## src/rtl/forney_frame_ctrl.sv

```systemverilog
// Per-codeword frame controller for the Forney error-value stage.
// Counts Chien root hits and Forney corrections for each codeword. It checks
// them against the latched error-locator degree and reports the codeword's
// completion, failure or abort as single-cycle registered pulses.
module forney_frame_ctrl #(
  parameter int unsigned LANES     = 32,
  parameter int unsigned T         = 11,
  parameter int unsigned CHIEN_CYC = 17,
  parameter int unsigned DRAIN_TO  = 64
) (
  input  logic             clk_i,
  input  logic             rst_ni,
  input  logic             start_i,
  input  logic [3:0]       deg_i,
  output logic             start_rdy_o,
  input  logic             chien_vld_i,
  input  logic [LANES-1:0] hit_mask_i,
  input  logic             corr_vld_i,
  input  logic             abort_i,
  output logic             busy_o,
  output logic             flush_o,
  output logic             done_o,
  output logic             fail_o,
  output logic [4:0]       err_cnt_o
);

  localparam int unsigned CYC_W = (CHIEN_CYC > 1) ? $clog2(CHIEN_CYC) : 1;
  localparam int unsigned TMO_W = (DRAIN_TO > 1) ? $clog2(DRAIN_TO) : 1;

  typedef enum logic [1:0] {
    IDLE   = 2'd0,
    SEARCH = 2'd1,
    CHECK  = 2'd2,
    DRAIN  = 2'd3
  } state_t;

  state_t           state;
  logic [3:0]       deg_q;
  logic [4:0]       hit_cnt;
  logic [4:0]       corr_cnt;
  logic [CYC_W-1:0] cyc_cnt;
  logic [TMO_W-1:0] tmo_cnt;

  logic [31:0]      pop;
  logic [31:0]      hit_sum;
  logic [4:0]       hit_nxt;
  logic [4:0]       corr_nxt;
  logic             chk_fail;
  logic             fin;
  logic             fin_fail;

  // Saturating next-count values and the CHECK verdict.
  always_comb begin
    pop = '0;
    for (int unsigned i = 0; i < LANES; i++) begin
      pop = pop + 32'(hit_mask_i[i]);
    end
    hit_sum  = 32'(hit_cnt) + pop;
    hit_nxt  = (hit_sum > 32'd31) ? 5'd31 : hit_sum[4:0];
    corr_nxt = (corr_vld_i && (corr_cnt != 5'd31)) ? corr_cnt + 5'd1 : corr_cnt;
    chk_fail = (32'(deg_q) > T) || (hit_cnt != {1'b0, deg_q}) || (corr_cnt > hit_cnt);
  end

  // Completion decision for the current cycle. In DRAIN it uses the count that includes this cycle's pulse.
  always_comb begin
    fin      = 1'b0;
    fin_fail = 1'b0;
    case (state)
      CHECK: begin
        fin      = chk_fail || (corr_cnt == hit_cnt);
        fin_fail = chk_fail;
      end
      DRAIN: begin
        if (corr_nxt == hit_cnt) begin
          fin = 1'b1;
        end else if ((corr_nxt > hit_cnt) || (tmo_cnt == TMO_W'(DRAIN_TO - 1))) begin
          fin      = 1'b1;
          fin_fail = 1'b1;
        end
      end
      default: ;
    endcase
  end

  // Frame FSM with counters and registered pulse outputs.
  // Abort is tested ahead of completion so that it overrides a completion in the same cycle.
  always_ff @(posedge clk_i or negedge rst_ni) begin
    if (!rst_ni) begin
      state     <= IDLE;
      deg_q     <= '0;
      hit_cnt   <= '0;
      corr_cnt  <= '0;
      cyc_cnt   <= '0;
      tmo_cnt   <= '0;
      done_o    <= 1'b0;
      fail_o    <= 1'b0;
      flush_o   <= 1'b0;
      err_cnt_o <= '0;
    end else begin
      done_o    <= 1'b0;
      fail_o    <= 1'b0;
      flush_o   <= 1'b0;
      err_cnt_o <= '0;
      if ((state != IDLE) && abort_i) begin
        state   <= IDLE;
        flush_o <= 1'b1;
      end else if (fin) begin
        state     <= IDLE;
        done_o    <= 1'b1;
        fail_o    <= fin_fail;
        flush_o   <= fin_fail;
        err_cnt_o <= hit_cnt;
      end else begin
        case (state)
          IDLE: begin
            if (start_i) begin
              deg_q    <= deg_i;
              hit_cnt  <= '0;
              corr_cnt <= '0;
              cyc_cnt  <= '0;
              tmo_cnt  <= '0;
              state    <= SEARCH;
            end
          end
          SEARCH: begin
            corr_cnt <= corr_nxt;
            if (chien_vld_i) begin
              hit_cnt <= hit_nxt;
              cyc_cnt <= cyc_cnt + CYC_W'(1);
              if (cyc_cnt == CYC_W'(CHIEN_CYC - 1)) begin
                state <= CHECK;
              end
            end
          end
          CHECK: begin
            corr_cnt <= corr_nxt;
            state    <= DRAIN;
          end
          DRAIN: begin
            corr_cnt <= corr_nxt;
            tmo_cnt  <= tmo_cnt + TMO_W'(1);
          end
          default: state <= IDLE;
        endcase
      end
    end
  end

  assign start_rdy_o = (state == IDLE);
  assign busy_o      = (state != IDLE);

endmodule
```

## config.mk

```make
export PLATFORM = ihp-sg13g2
export DESIGN_NAME = forney_frame_ctrl
export DESIGN_NICKNAME = d
export VERILOG_FILES = /design/src/rtl/forney_frame_ctrl.sv
export SDC_FILE = /design/constraint.sdc
export NUM_CORES = 1
export LEC_CHECK = 0
export ABC_AREA = 1
export BUFFER_PORTS_ARGS = -buffer_cell sg13g2_buf_2
export CAP_MARGIN = 20
export CORE_ASPECT_RATIO = 1.2
export CORE_MARGIN = 20
export CORE_UTILIZATION = 59
export CTS_BUF_LIST = sg13g2_buf_2 sg13g2_buf_4 sg13g2_buf_8
export DETAILED_ROUTE_END_ITERATION = 10
export PLACE_DENSITY = 0.83
export SYNTH_ARGS = -nofsm -noshare
export SYNTH_HDL_FRONTEND = slang
export SYNTH_SLANG_ARGS = --single-unit
```

## constraint.sdc

```tcl
create_clock -name clk_i -period 3.5 [get_ports clk_i]
set_input_delay 0.7 -clock clk_i [delete_from_list [all_inputs] [get_ports clk_i]]
set_output_delay 0.7 -clock clk_i [all_outputs]
set_load 0.01 [all_outputs]
```

==> summary.txt, run 1 <==
Logic synthesis
  • Cell taking the most area after synthesis: dfrbpq_1
  • Post-synth top area share: between 30% and 40%
  • Post-Syn Nets: 470
  • #FFs+latches synth: 35
  • Seq/Total Area, Yosys: approximately 33%
  • Synthesized area: approximately 5200 sq um
  • Mapped Avg Cell Area: 12.3 sq um
  • Yosys warnings: 1
  • Unique masters post-synth: 25
  • Synth Instances: ~430
  • Synth area leaders: dfrbpq_1, xnor2_1, nand2_1

Cells and area
  • Final #Nets: 538
  • Commonest non-fill, non-tap cell in the layout: inv_1
  • Area Overhead vs Synth: 12.7%
  • Diode count: 0
  • Commonest non-fill, non-tap cells in the layout: inv_1, nand2_1, buf_2
  • Utilization after layout: a little over two thirds
  • Fill cells: roughly 440
  • Share of layout cells above drive strength 1: 17.2%

Route
  • Vias per std cell: about 5.5
  • Remaining antenna violation count: 0
  • Detailed Route WL: just over 9000 microns
  • Initial DRC count: about 190
  • Drt first pass iters: 4
  • DRC viols: 0
  • WL per Instance: approximately 18 microns
  • Via count: around 2700

Floorplanning
  • Die W: 126 microns
  • Num ports: 52
  • # Taps: 0
  • Core Box Area: between 8000 and 9000 sq um
  • Initial Util: a little over 60%
  • Die height: roughly 140 microns
  • Row count: 26
  • Die ar.: ~18000 sq um

Timing
  • Setup TNS: 0 ns
  • Fmax: between 0.3 and 0.4 GHz
  • Unrepaired setup endpoints after global routing: no
  • Max_slew headroom: between 80% and 90%
  • Slew at the pin with the worst max-slew slack: roughly 0.33 ns
  • Fin crit period: about 3 ns
  • Final setup fails: 0
  • Final Skew: 0.00558 ns
  • Max-slew violations: 0
  • Final Hold Viols: 0
  • Max-fanout violation count: 0
  • Final period util: between 80% and 90%

Worst hold path
  • Class of the worst hold path: register to register

Clock tree
  • Root Buffer: buf_4
  • Setup bufs post-CTS: 0
  • Clock latency at the later pin of the worst-skew pair: roughly 0.22 ns
  • Sink Count: 35
  • Clock Pin Slew Worst Setup and Hold Paths: approximately 0.040 ns
  • Max H-tree Level: 3
  • CTS resizes: 0
  • Hold buffers post-CTS: 0
  • TritonCTS Buffers: 9
  • CTS tree: done
  • Max clock buf depth: 2

Global routing
  • First-pass GRT wire length: 15300 microns
  • Initial antenna violation count: 0
  • Vias in the first global route: 2674
  • Overall Global Routing Usage: roughly 7.4%
  • Global route overflow: 0
  • Largest net degree at the start of global routing: 9

Placement
  • DP HPWL: 7740 microns
  • Final GP Congestion: between 0.5 and 0.6
  • IO Port Bufs: 51

Critical path
  • Arr. time, crit path: 3.10 ns
  • Worst reg-to-reg path cell count: 22
  • Worst R2R Setup Slack: ~0.7 ns
  • Crit path from: hit_mask_i[5]
  • Worst flop-to-flop path endpoint: tmo_cnt[5]$_DFFE_PN0P_
  • Crit start category: input pin
  • Critical R2R Launch: corr_cnt[0]$_DFFE_PN0P_
  • Capturing element type of the critical path: register
  • CP cell instances: buf_2, or2_1, nand2_1, xnor2_1, a21oi_2, xnor2_1, xnor2_1, xnor2_1, xor2_1, xnor2_1, xor2_1, nand2_1, nand3_1, nand2_2, xnor2_1, o21ai_1, nand2_2, nand2_2, nand2_2, nand3_1, nand2_2, nand2_1, nand2_1, nand2_2
  • WP data required: approximately 3.6 ns
  • Slowest cell delay on critical path: ~0.17 ns
  • Crit path capture: hit_cnt[3]$_DFFE_PN0P_
  • Worst setup path class: input pin to register
  • CP Max Fanout: 4
  • Slowest CP cell: xnor2_1

Outcome
  • Status: completed

Run
  • Max cap viols: 0
how the worst min path moves through the flow:
stage	depth (start not counted)	slack [ns]	to	start
after floorplan	1	0.26	tmo_cnt[2]$_DFFE_PN0P_	tmo_cnt[2]$_DFFE_PN0P_
after global placement	1	0.28	tmo_cnt[2]$_DFFE_PN0P_	tmo_cnt[2]$_DFFE_PN0P_
after detailed placement	1	0.28	tmo_cnt[2]$_DFFE_PN0P_	tmo_cnt[2]$_DFFE_PN0P_
after CTS	1	0.30	tmo_cnt[2]$_DFFE_PN0P_	tmo_cnt[2]$_DFFE_PN0P_
after global routing	1	0.32	tmo_cnt[2]$_DFFE_PN0P_	tmo_cnt[2]$_DFFE_PN0P_
final	1	0.29	tmo_cnt[2]$_DFFE_PN0P_	tmo_cnt[2]$_DFFE_PN0P_
layer usage:
metal | vias to the layer above | wire (microns) | global-route usage [%]
Metal1 | 1527 | - | -
Metal2 | 1159 | 5510 | 22.0
Metal3 | 57 | 3240 | 9.14
Metal4 | 0 | 363 | 0.269
Metal5 | - | 0 | 0
worst max-delay path: cells and delay by family:
family	cells	cell delay [ns]
AOI/OAI and AO/OA	2	0.28
xor gates and xnor gates	8	1.21
buffers and inverters	1	0.06
and+or+nand+nor	13	0.84
through the flow:
step                      std cells  hold WS, ns  instance area [sq um]  setup slack, ns
after floorplan                 428        0.262                   5250            0.652
after global placement          485        0.280                   5750            0.456
after detailed placement        485        0.285                   5750            0.317
after CTS                       499        0.297                   5910            0.524
after global routing            499        0.317                   5910            0.217
final                           499        0.294                   5910            0.503
synthesized netlist by cell type (all sizes together):
cell,count
a21o,3
a21oi,32
a22oi,8
and2,4
and3,1
buf,1
dfrbpq,35
inv,70
mux2,4
nand2,86
nand2b,8
nand3,26
nand4,6
nor2,47
nor2b,12
nor3,9
nor4,2
o21ai,20
or2,2
xnor2,42
xor2,10
kinds of logic (layout without fill, tap and decap cells):
| family | after synthesis | in the layout | share of synthesized area, % |
|---|---|---|---|
| simple gates | 203 | 203 | 32.2 |
| flops | 35 | 35 | 32.7 |
| xor+xnor | 52 | 52 | 14.4 |
| buf+inv | 71 | 142 | 7.50 |
| compound gates | 63 | 63 | 11.9 |
| mux | 4 | 4 | 1.38 |
cell type report:
| type | instances | area [sq um] | area share [%] |
|---|---|---|---|
| flip-flops and latches | 35 | 1710 | 29.0 |
| inverters | 70 | 386 | 6.54 |
| repair buffers | 58 | 513 | 8.69 |
| clock buffers | 9 | 131 | 2.21 |
| multi-input cells | 322 | 3140 | 53.1 |
| clock inverters | 5 | 27.2 | 0.460 |
flip-flops by register name, summed over array words and instances (netlist names):
name,count
done_o,1
tmo_cnt,6
cyc_cnt,5
hit_cnt,5
deg_q,4
fail_o,1
state,2
corr_cnt,5
err_cnt_o,5
flush_o,1
Power of run 1 is left out: the tool's default activity adds up to more than one toggle a clock period on the data nets, which glitch-free logic cannot reach.
==> run 2: changes to the inputs <==
- CORE_UTILIZATION: 59 -> 50
- PLACE_DENSITY: 0.83 -> 0.71
==> run 2 against run 1 <==
Global-route usage fell by 0.87 points. Worst hold slack got worse by 0.0077 ns. Routed wire length rose by 1.2%. Critical path type unchanged.
==> summary.txt, run 2 (synthesized netlist as in run 1, its figures left out) <==
Outcome
  • Status: completed

Critical path
  • Worst setup path class: input pin to register
  • Crit start category: input pin
  • Worst flop-to-flop path endpoint: tmo_cnt[5]$_DFFE_PN0P_
  • Critical R2R Launch: corr_cnt[0]$_DFFE_PN0P_
  • Worst reg-to-reg path cell count: 22
  • Slowest cell delay on critical path: about 0.19 ns
  • Slowest CP cell: xnor2_1
  • Capturing element type of the critical path: register
  • WP data required: between 3 and 4 ns
  • Worst R2R Setup Slack: around 0.79 ns
  • CP cell instances: buf_2, xnor2_1, xnor2_1, xnor2_1, xnor2_1, a21oi_2, xnor2_1, xor2_1, xnor2_1, xnor2_1, nand2_2, nand3_1, nand2_2, xnor2_1, o21ai_1, nand2_2, nand2_2, nand2_2, nand3_1, nand2_2, nand2_1, nand2_1, nand2_2
  • Arr. time, crit path: 3.07 ns
  • CP Max Fanout: 4
  • Crit-path most repeated cell: xnor2_1

Route
  • Remaining antenna violation count: 0
  • Drt first pass iters: 4
  • Vias per std cell: about 5.5
  • Metal2 WL: 5320 microns
  • WL Metal4: 383 microns
  • Initial DRC count: around 160
  • Metal3 wire len: approximately 3500 microns
  • Detailed Route WL: approximately 9000 microns
  • Via count: ~2700
  • Top Metal Used: Metal4
  • WL per Instance: between 15 and 20 microns
  • DRC viols: 0

Cells and area
  • Diode count: 0
  • Largest register FFs: 6
  • Top reg by flops: tmo_cnt
  • Final #Nets: approximately 540
  • Commonest non-fill, non-tap cells in the layout: inv_1, nand2_1, buf_2
  • Reg area: approximately 1700 sq um
  • Share of layout cells above drive strength 1: approximately 17%
  • Area of the multi-input gates: 3140 sq um
  • Commonest non-fill, non-tap cell in the layout: inv_1
  • Area Overhead vs Synth: 12.5%
  • Fill cells: roughly 580

Timing
  • Min setup slack post-route: around 0.54 ns
  • Slew at the pin with the worst max-slew slack: roughly 0.3 ns
  • Final Skew: 0.00558 ns
  • Setup TNS: 0 ns
  • Fin crit period: a little under 3 ns
  • Final setup fails: 0
  • Final Hold Viols: 0
  • Max-fanout violation count: 0
  • Final period util: a little over four fifths
  • Fmax: about 0.34 GHz
  • Max-slew violations: 0
  • Max_slew headroom: slightly below 90%
  • Unrepaired setup endpoints after global routing: no

Clock tree
  • Root Buffer: buf_4
  • CTS tree: done
  • TritonCTS Buffers: 9
  • Sink Count: 35
  • CTS resizes: 0
  • Max clock buf depth: 2
  • Clock latency at the later pin of the worst-skew pair: 0.22 ns
  • Max H-tree Level: 3
  • Setup bufs post-CTS: 0
  • Hold buffers post-CTS: 0
  • Clock Pin Slew Worst Setup and Hold Paths: roughly 0.04 ns

Floorplanning
  • Die ar.: about 20000 sq um
  • Core Box Area: about 9900 sq um
  • # Taps: 0
  • Num ports: 52
  • Initial Util: roughly 53%
  • Die height: ~150 microns
  • Die W: 134 microns
  • Row count: 28

Worst hold path
  • WHS Endpoint: tmo_cnt[2]$_DFFE_PN0P_
  • Hold depth: 1
  • Hold path start: tmo_cnt[2]$_DFFE_PN0P_
  • Class of the worst hold path: register to register

Global routing
  • Overall Global Routing Usage: under 10%
  • Vias in the first global route: approximately 2700
  • Global route overflow: 0
  • Largest net degree at the start of global routing: 9
  • First-pass GRT wire length: 15300 microns
  • Initial antenna violation count: 0

Placement
  • IO Port Bufs: 51
  • DP HPWL: 7750 microns
  • Setup WS pre-CTS: about 0.33 ns
  • Final GP Congestion: 0.509

Run
  • Max cap viols: 0
==> run 2: changes by cell type in the layout (fill, tap and decap cells not counted) <==
cell | previous run | this run
buf_1 | 7 | 6
==> run 2: layer usage <==
metal   vias to the layer above  GRT usage, %
Metal2                     1166          17.9
Metal1                     1518             -
Metal5                        -             0
Metal3                       49          9.13
Metal4                        0        0.0914
==> run 2: layout make-up <==
cell class,count,share of cell area (%)
Timing Repair Buffer,57,8.57
Inverter,70,6.55
Sequential cell,35,29.0
Clock inverter,5,0.461
Clock buffer,9,2.21
Multi-Input combinational cell,322,53.2
==> run 2: worst max-delay path by stage <==
| stage | depth (start not counted) | from | to | slack, ns |
|---|---|---|---|---|
| finish | 23 | hit_mask_i[11] | hit_cnt[2]$_DFFE_PN0P_ | 0.54 |
| global placement | 23 | hit_mask_i[11] | hit_cnt[1]$_DFFE_PN0P_ | 0.44 |
| global route | 23 | hit_mask_i[11] | hit_cnt[2]$_DFFE_PN0P_ | 0.29 |
| floorplan | 22 | hit_mask_i[11] | hit_cnt[2]$_DFFE_PN0P_ | 0.65 |
| CTS | 23 | hit_mask_i[11] | hit_cnt[0]$_DFFE_PN0P_ | 0.55 |
| detailed placement | 23 | hit_mask_i[11] | hit_cnt[1]$_DFFE_PN0P_ | 0.33 |
==> run 2: worst max-delay path, delay by kind of cell <==
kind / cells / cell delay (ns)
AO/OA/AOI/OAI: 2 / 0.29
XOR/XNOR: 9 / 1.35
buffers and inverters: 1 / 0.07
AND/OR/NAND/NOR: 11 / 0.64
==> run 2: stage by stage <==
step / hold WS (ns) / utilization [%] / cell area (sq um) / cells
2_1_floorplan: 0.262 / - / 5250 / 428
3_3_place_gp: 0.277 / 58.3 / 5750 / 484
3_5_place_dp: 0.280 / 58.3 / 5750 / 484
4_1_cts: 0.290 / 59.9 / 5900 / 498
5_1_grt: 0.312 / 59.9 / 5900 / 498
6_report: 0.286 / 59.9 / 5900 / 498
Power of run 2 is left out for the same reason.
==> run 3: changes to the inputs <==
- clock period: 3.5 -> 2.8 ns (I/O delays scaled with it)
==> run 3 against run 2 <==
Routed wire length increased by 1.3%. First-iteration DRC count decreased by 9.6%. Final cell count grew 6.8%. Design area up 6.3%.
==> summary.txt, run 3 (synthesized netlist as in run 1, its figures left out) <==
Critical path
  • Worst reg-to-reg path cell count: 22
  • Worst flop-to-flop path endpoint: hit_cnt[2]$_DFFE_PN0P_
  • Worst R2R Setup Slack: 0.24 ns
  • Crit start category: input pin
  • Critical R2R Launch: hit_cnt[0]$_DFFE_PN0P_
  • Slowest CP cell: xor2_1
  • Buf/Inv on CP: 2
  • Slowest cell delay on critical path: about 0.17 ns
  • Capturing element type of the critical path: register
  • Critical path depth in cells: 26
  • WP data required: just under 3 ns
  • Crit path from: hit_mask_i[13]
  • Crit path capture: hit_cnt[2]$_DFFE_PN0P_
  • Arr. time, crit path: between 2 and 3 ns
  • Crit path max-delay family: simple AND/OR/NAND/NOR gates
  • CP Max Fanout: 4
  • Worst setup path class: input pin to register

Clock tree
  • Root Buffer: buf_4
  • Max clock buf depth: 2
  • Max H-tree Level: 3
  • Sink Count: 35
  • TritonCTS Buffers: 9
  • Hold buffers post-CTS: 0
  • CTS tree: done
  • Clock Pin Slew Worst Setup and Hold Paths: around 0.04 ns
  • Clock latency at the later pin of the worst-skew pair: ~0.22 ns

Floorplanning
  • Die height: between 150 and 200 microns
  • Row count: 28
  • Die ar.: slightly above 20000 sq um
  • Core Box Area: 9860 sq um
  • Initial Util: about 53%
  • # Taps: 0
  • Num ports: 52
  • Die W: roughly 130 microns

Run
  • Max cap viols: 0

Route
  • Initial DRC count: about 140
  • Metal3 wire len: approximately 3500 microns
  • Metal2 WL: between 5000 and 6000 microns
  • Vias per std cell: 5.18
  • WL Metal4: between 200 and 250 microns
  • WL per Instance: about 18 microns
  • Via count: ~2800
  • DRC viols: 0
  • Drt first pass iters: 4
  • Remaining antenna violation count: 0
  • Detailed Route WL: approximately 9300 microns

Cells and area
  • Largest register FFs: 6
  • Area Overhead vs Synth: 19.6%
  • Final #Nets: between 500 and 600
  • Commonest non-fill, non-tap cell in the layout: inv_1
  • Share of layout cells above drive strength 1: approximately a fifth
  • Commonest non-fill, non-tap cells in the layout: inv_1, nand2_1, buf_2
  • Fill cells: 559
  • Top reg by flops: tmo_cnt
  • Diode count: 0

Worst hold path
  • Hold depth: 1
  • Class of the worst hold path: register to register

Global routing
  • First-pass GRT wire length: approximately 15000 microns
  • Initial antenna violation count: 0
  • Global route overflow: 0
  • Overall Global Routing Usage: approximately 6.5%
  • Vias in the first global route: between 2000 and 3000
  • Largest net degree at the start of global routing: 9

Timing
  • Final Hold Viols: 0
  • Final Skew: 0.00513 ns
  • Fin crit period: roughly 2.8 ns
  • Max-slew violations: 0
  • Max-fanout violation count: 0
  • Final period util: 99.6%
  • Min setup slack post-route: about 0.010 ns
  • Max_slew headroom: between 80% and 90%
  • Fmax: roughly 0.36 GHz
  • Unrepaired setup endpoints after global routing: yes
  • Final setup fails: 0
  • Slew at the pin with the worst max-slew slack: approximately 0.3 ns

Outcome
  • Status: completed

Placement
  • IO Port Bufs: 51
  • DP HPWL: approximately 7700 microns
  • Setup WS pre-CTS: -0.153 ns
  • Final GP Congestion: 0.509
[run 3: worst min path at each step]
stage / from / end / slack (ns)
6_report: tmo_cnt[2]$_DFFE_PN0P_ / tmo_cnt[2]$_DFFE_PN0P_ / 0.29
5_1_grt: tmo_cnt[2]$_DFFE_PN0P_ / tmo_cnt[2]$_DFFE_PN0P_ / 0.31
4_1_cts: tmo_cnt[2]$_DFFE_PN0P_ / tmo_cnt[2]$_DFFE_PN0P_ / 0.30
3_5_place_dp: tmo_cnt[2]$_DFFE_PN0P_ / tmo_cnt[2]$_DFFE_PN0P_ / 0.29
3_3_place_gp: tmo_cnt[2]$_DFFE_PN0P_ / tmo_cnt[2]$_DFFE_PN0P_ / 0.28
2_1_floorplan: tmo_cnt[2]$_DFFE_PN0P_ / tmo_cnt[2]$_DFFE_PN0P_ / 0.26
[run 3: routing by layer]
| metal | vias to the layer above | track usage (%) | part of all wire (%) |
|---|---|---|---|
| Metal3 | 31 | 8.86 | 37 |
| Metal4 | 0 | 0 | 2.4 |
| Metal5 | - | 0 | 0 |
| Metal1 | 1593 | - | - |
| Metal2 | 1131 | 18.3 | 60 |
[run 3: final cells by class]
| type | instances | area (sq um) | area share (%) |
|---|---|---|---|
| Multi-Input combinational cell | 322 | 3190 | 50.9 |
| Clock buffer | 9 | 131 | 2.08 |
| Inverter | 70 | 390 | 6.22 |
| Sequential cell | 35 | 1710 | 27.3 |
| Timing Repair Buffer | 91 | 822 | 13.1 |
| Clock inverter | 5 | 27.2 | 0.434 |
[run 3: metrics by stage]
stage               util (%)  instances  hold slack, ns  cell area [sq um]  setup TNS, ns
floorplan                  -        428           0.262               5250              0
global placement        60.0        507           0.277               5910         -0.257
detailed placement      60.0        507           0.285               5910         -0.698
CTS                     61.6        521           0.297               6070              0
global route            63.7        532           0.307               6280          -1.03
finish                  63.7        532           0.295               6280              0
[run 3: repair_timing]
item / in CTS / in global routing
setup endpoints to repair: 0 / 9
resized for setup: 0 / 18
setup buffers: 0 / 12
Power of run 3 is left out for the same reason.
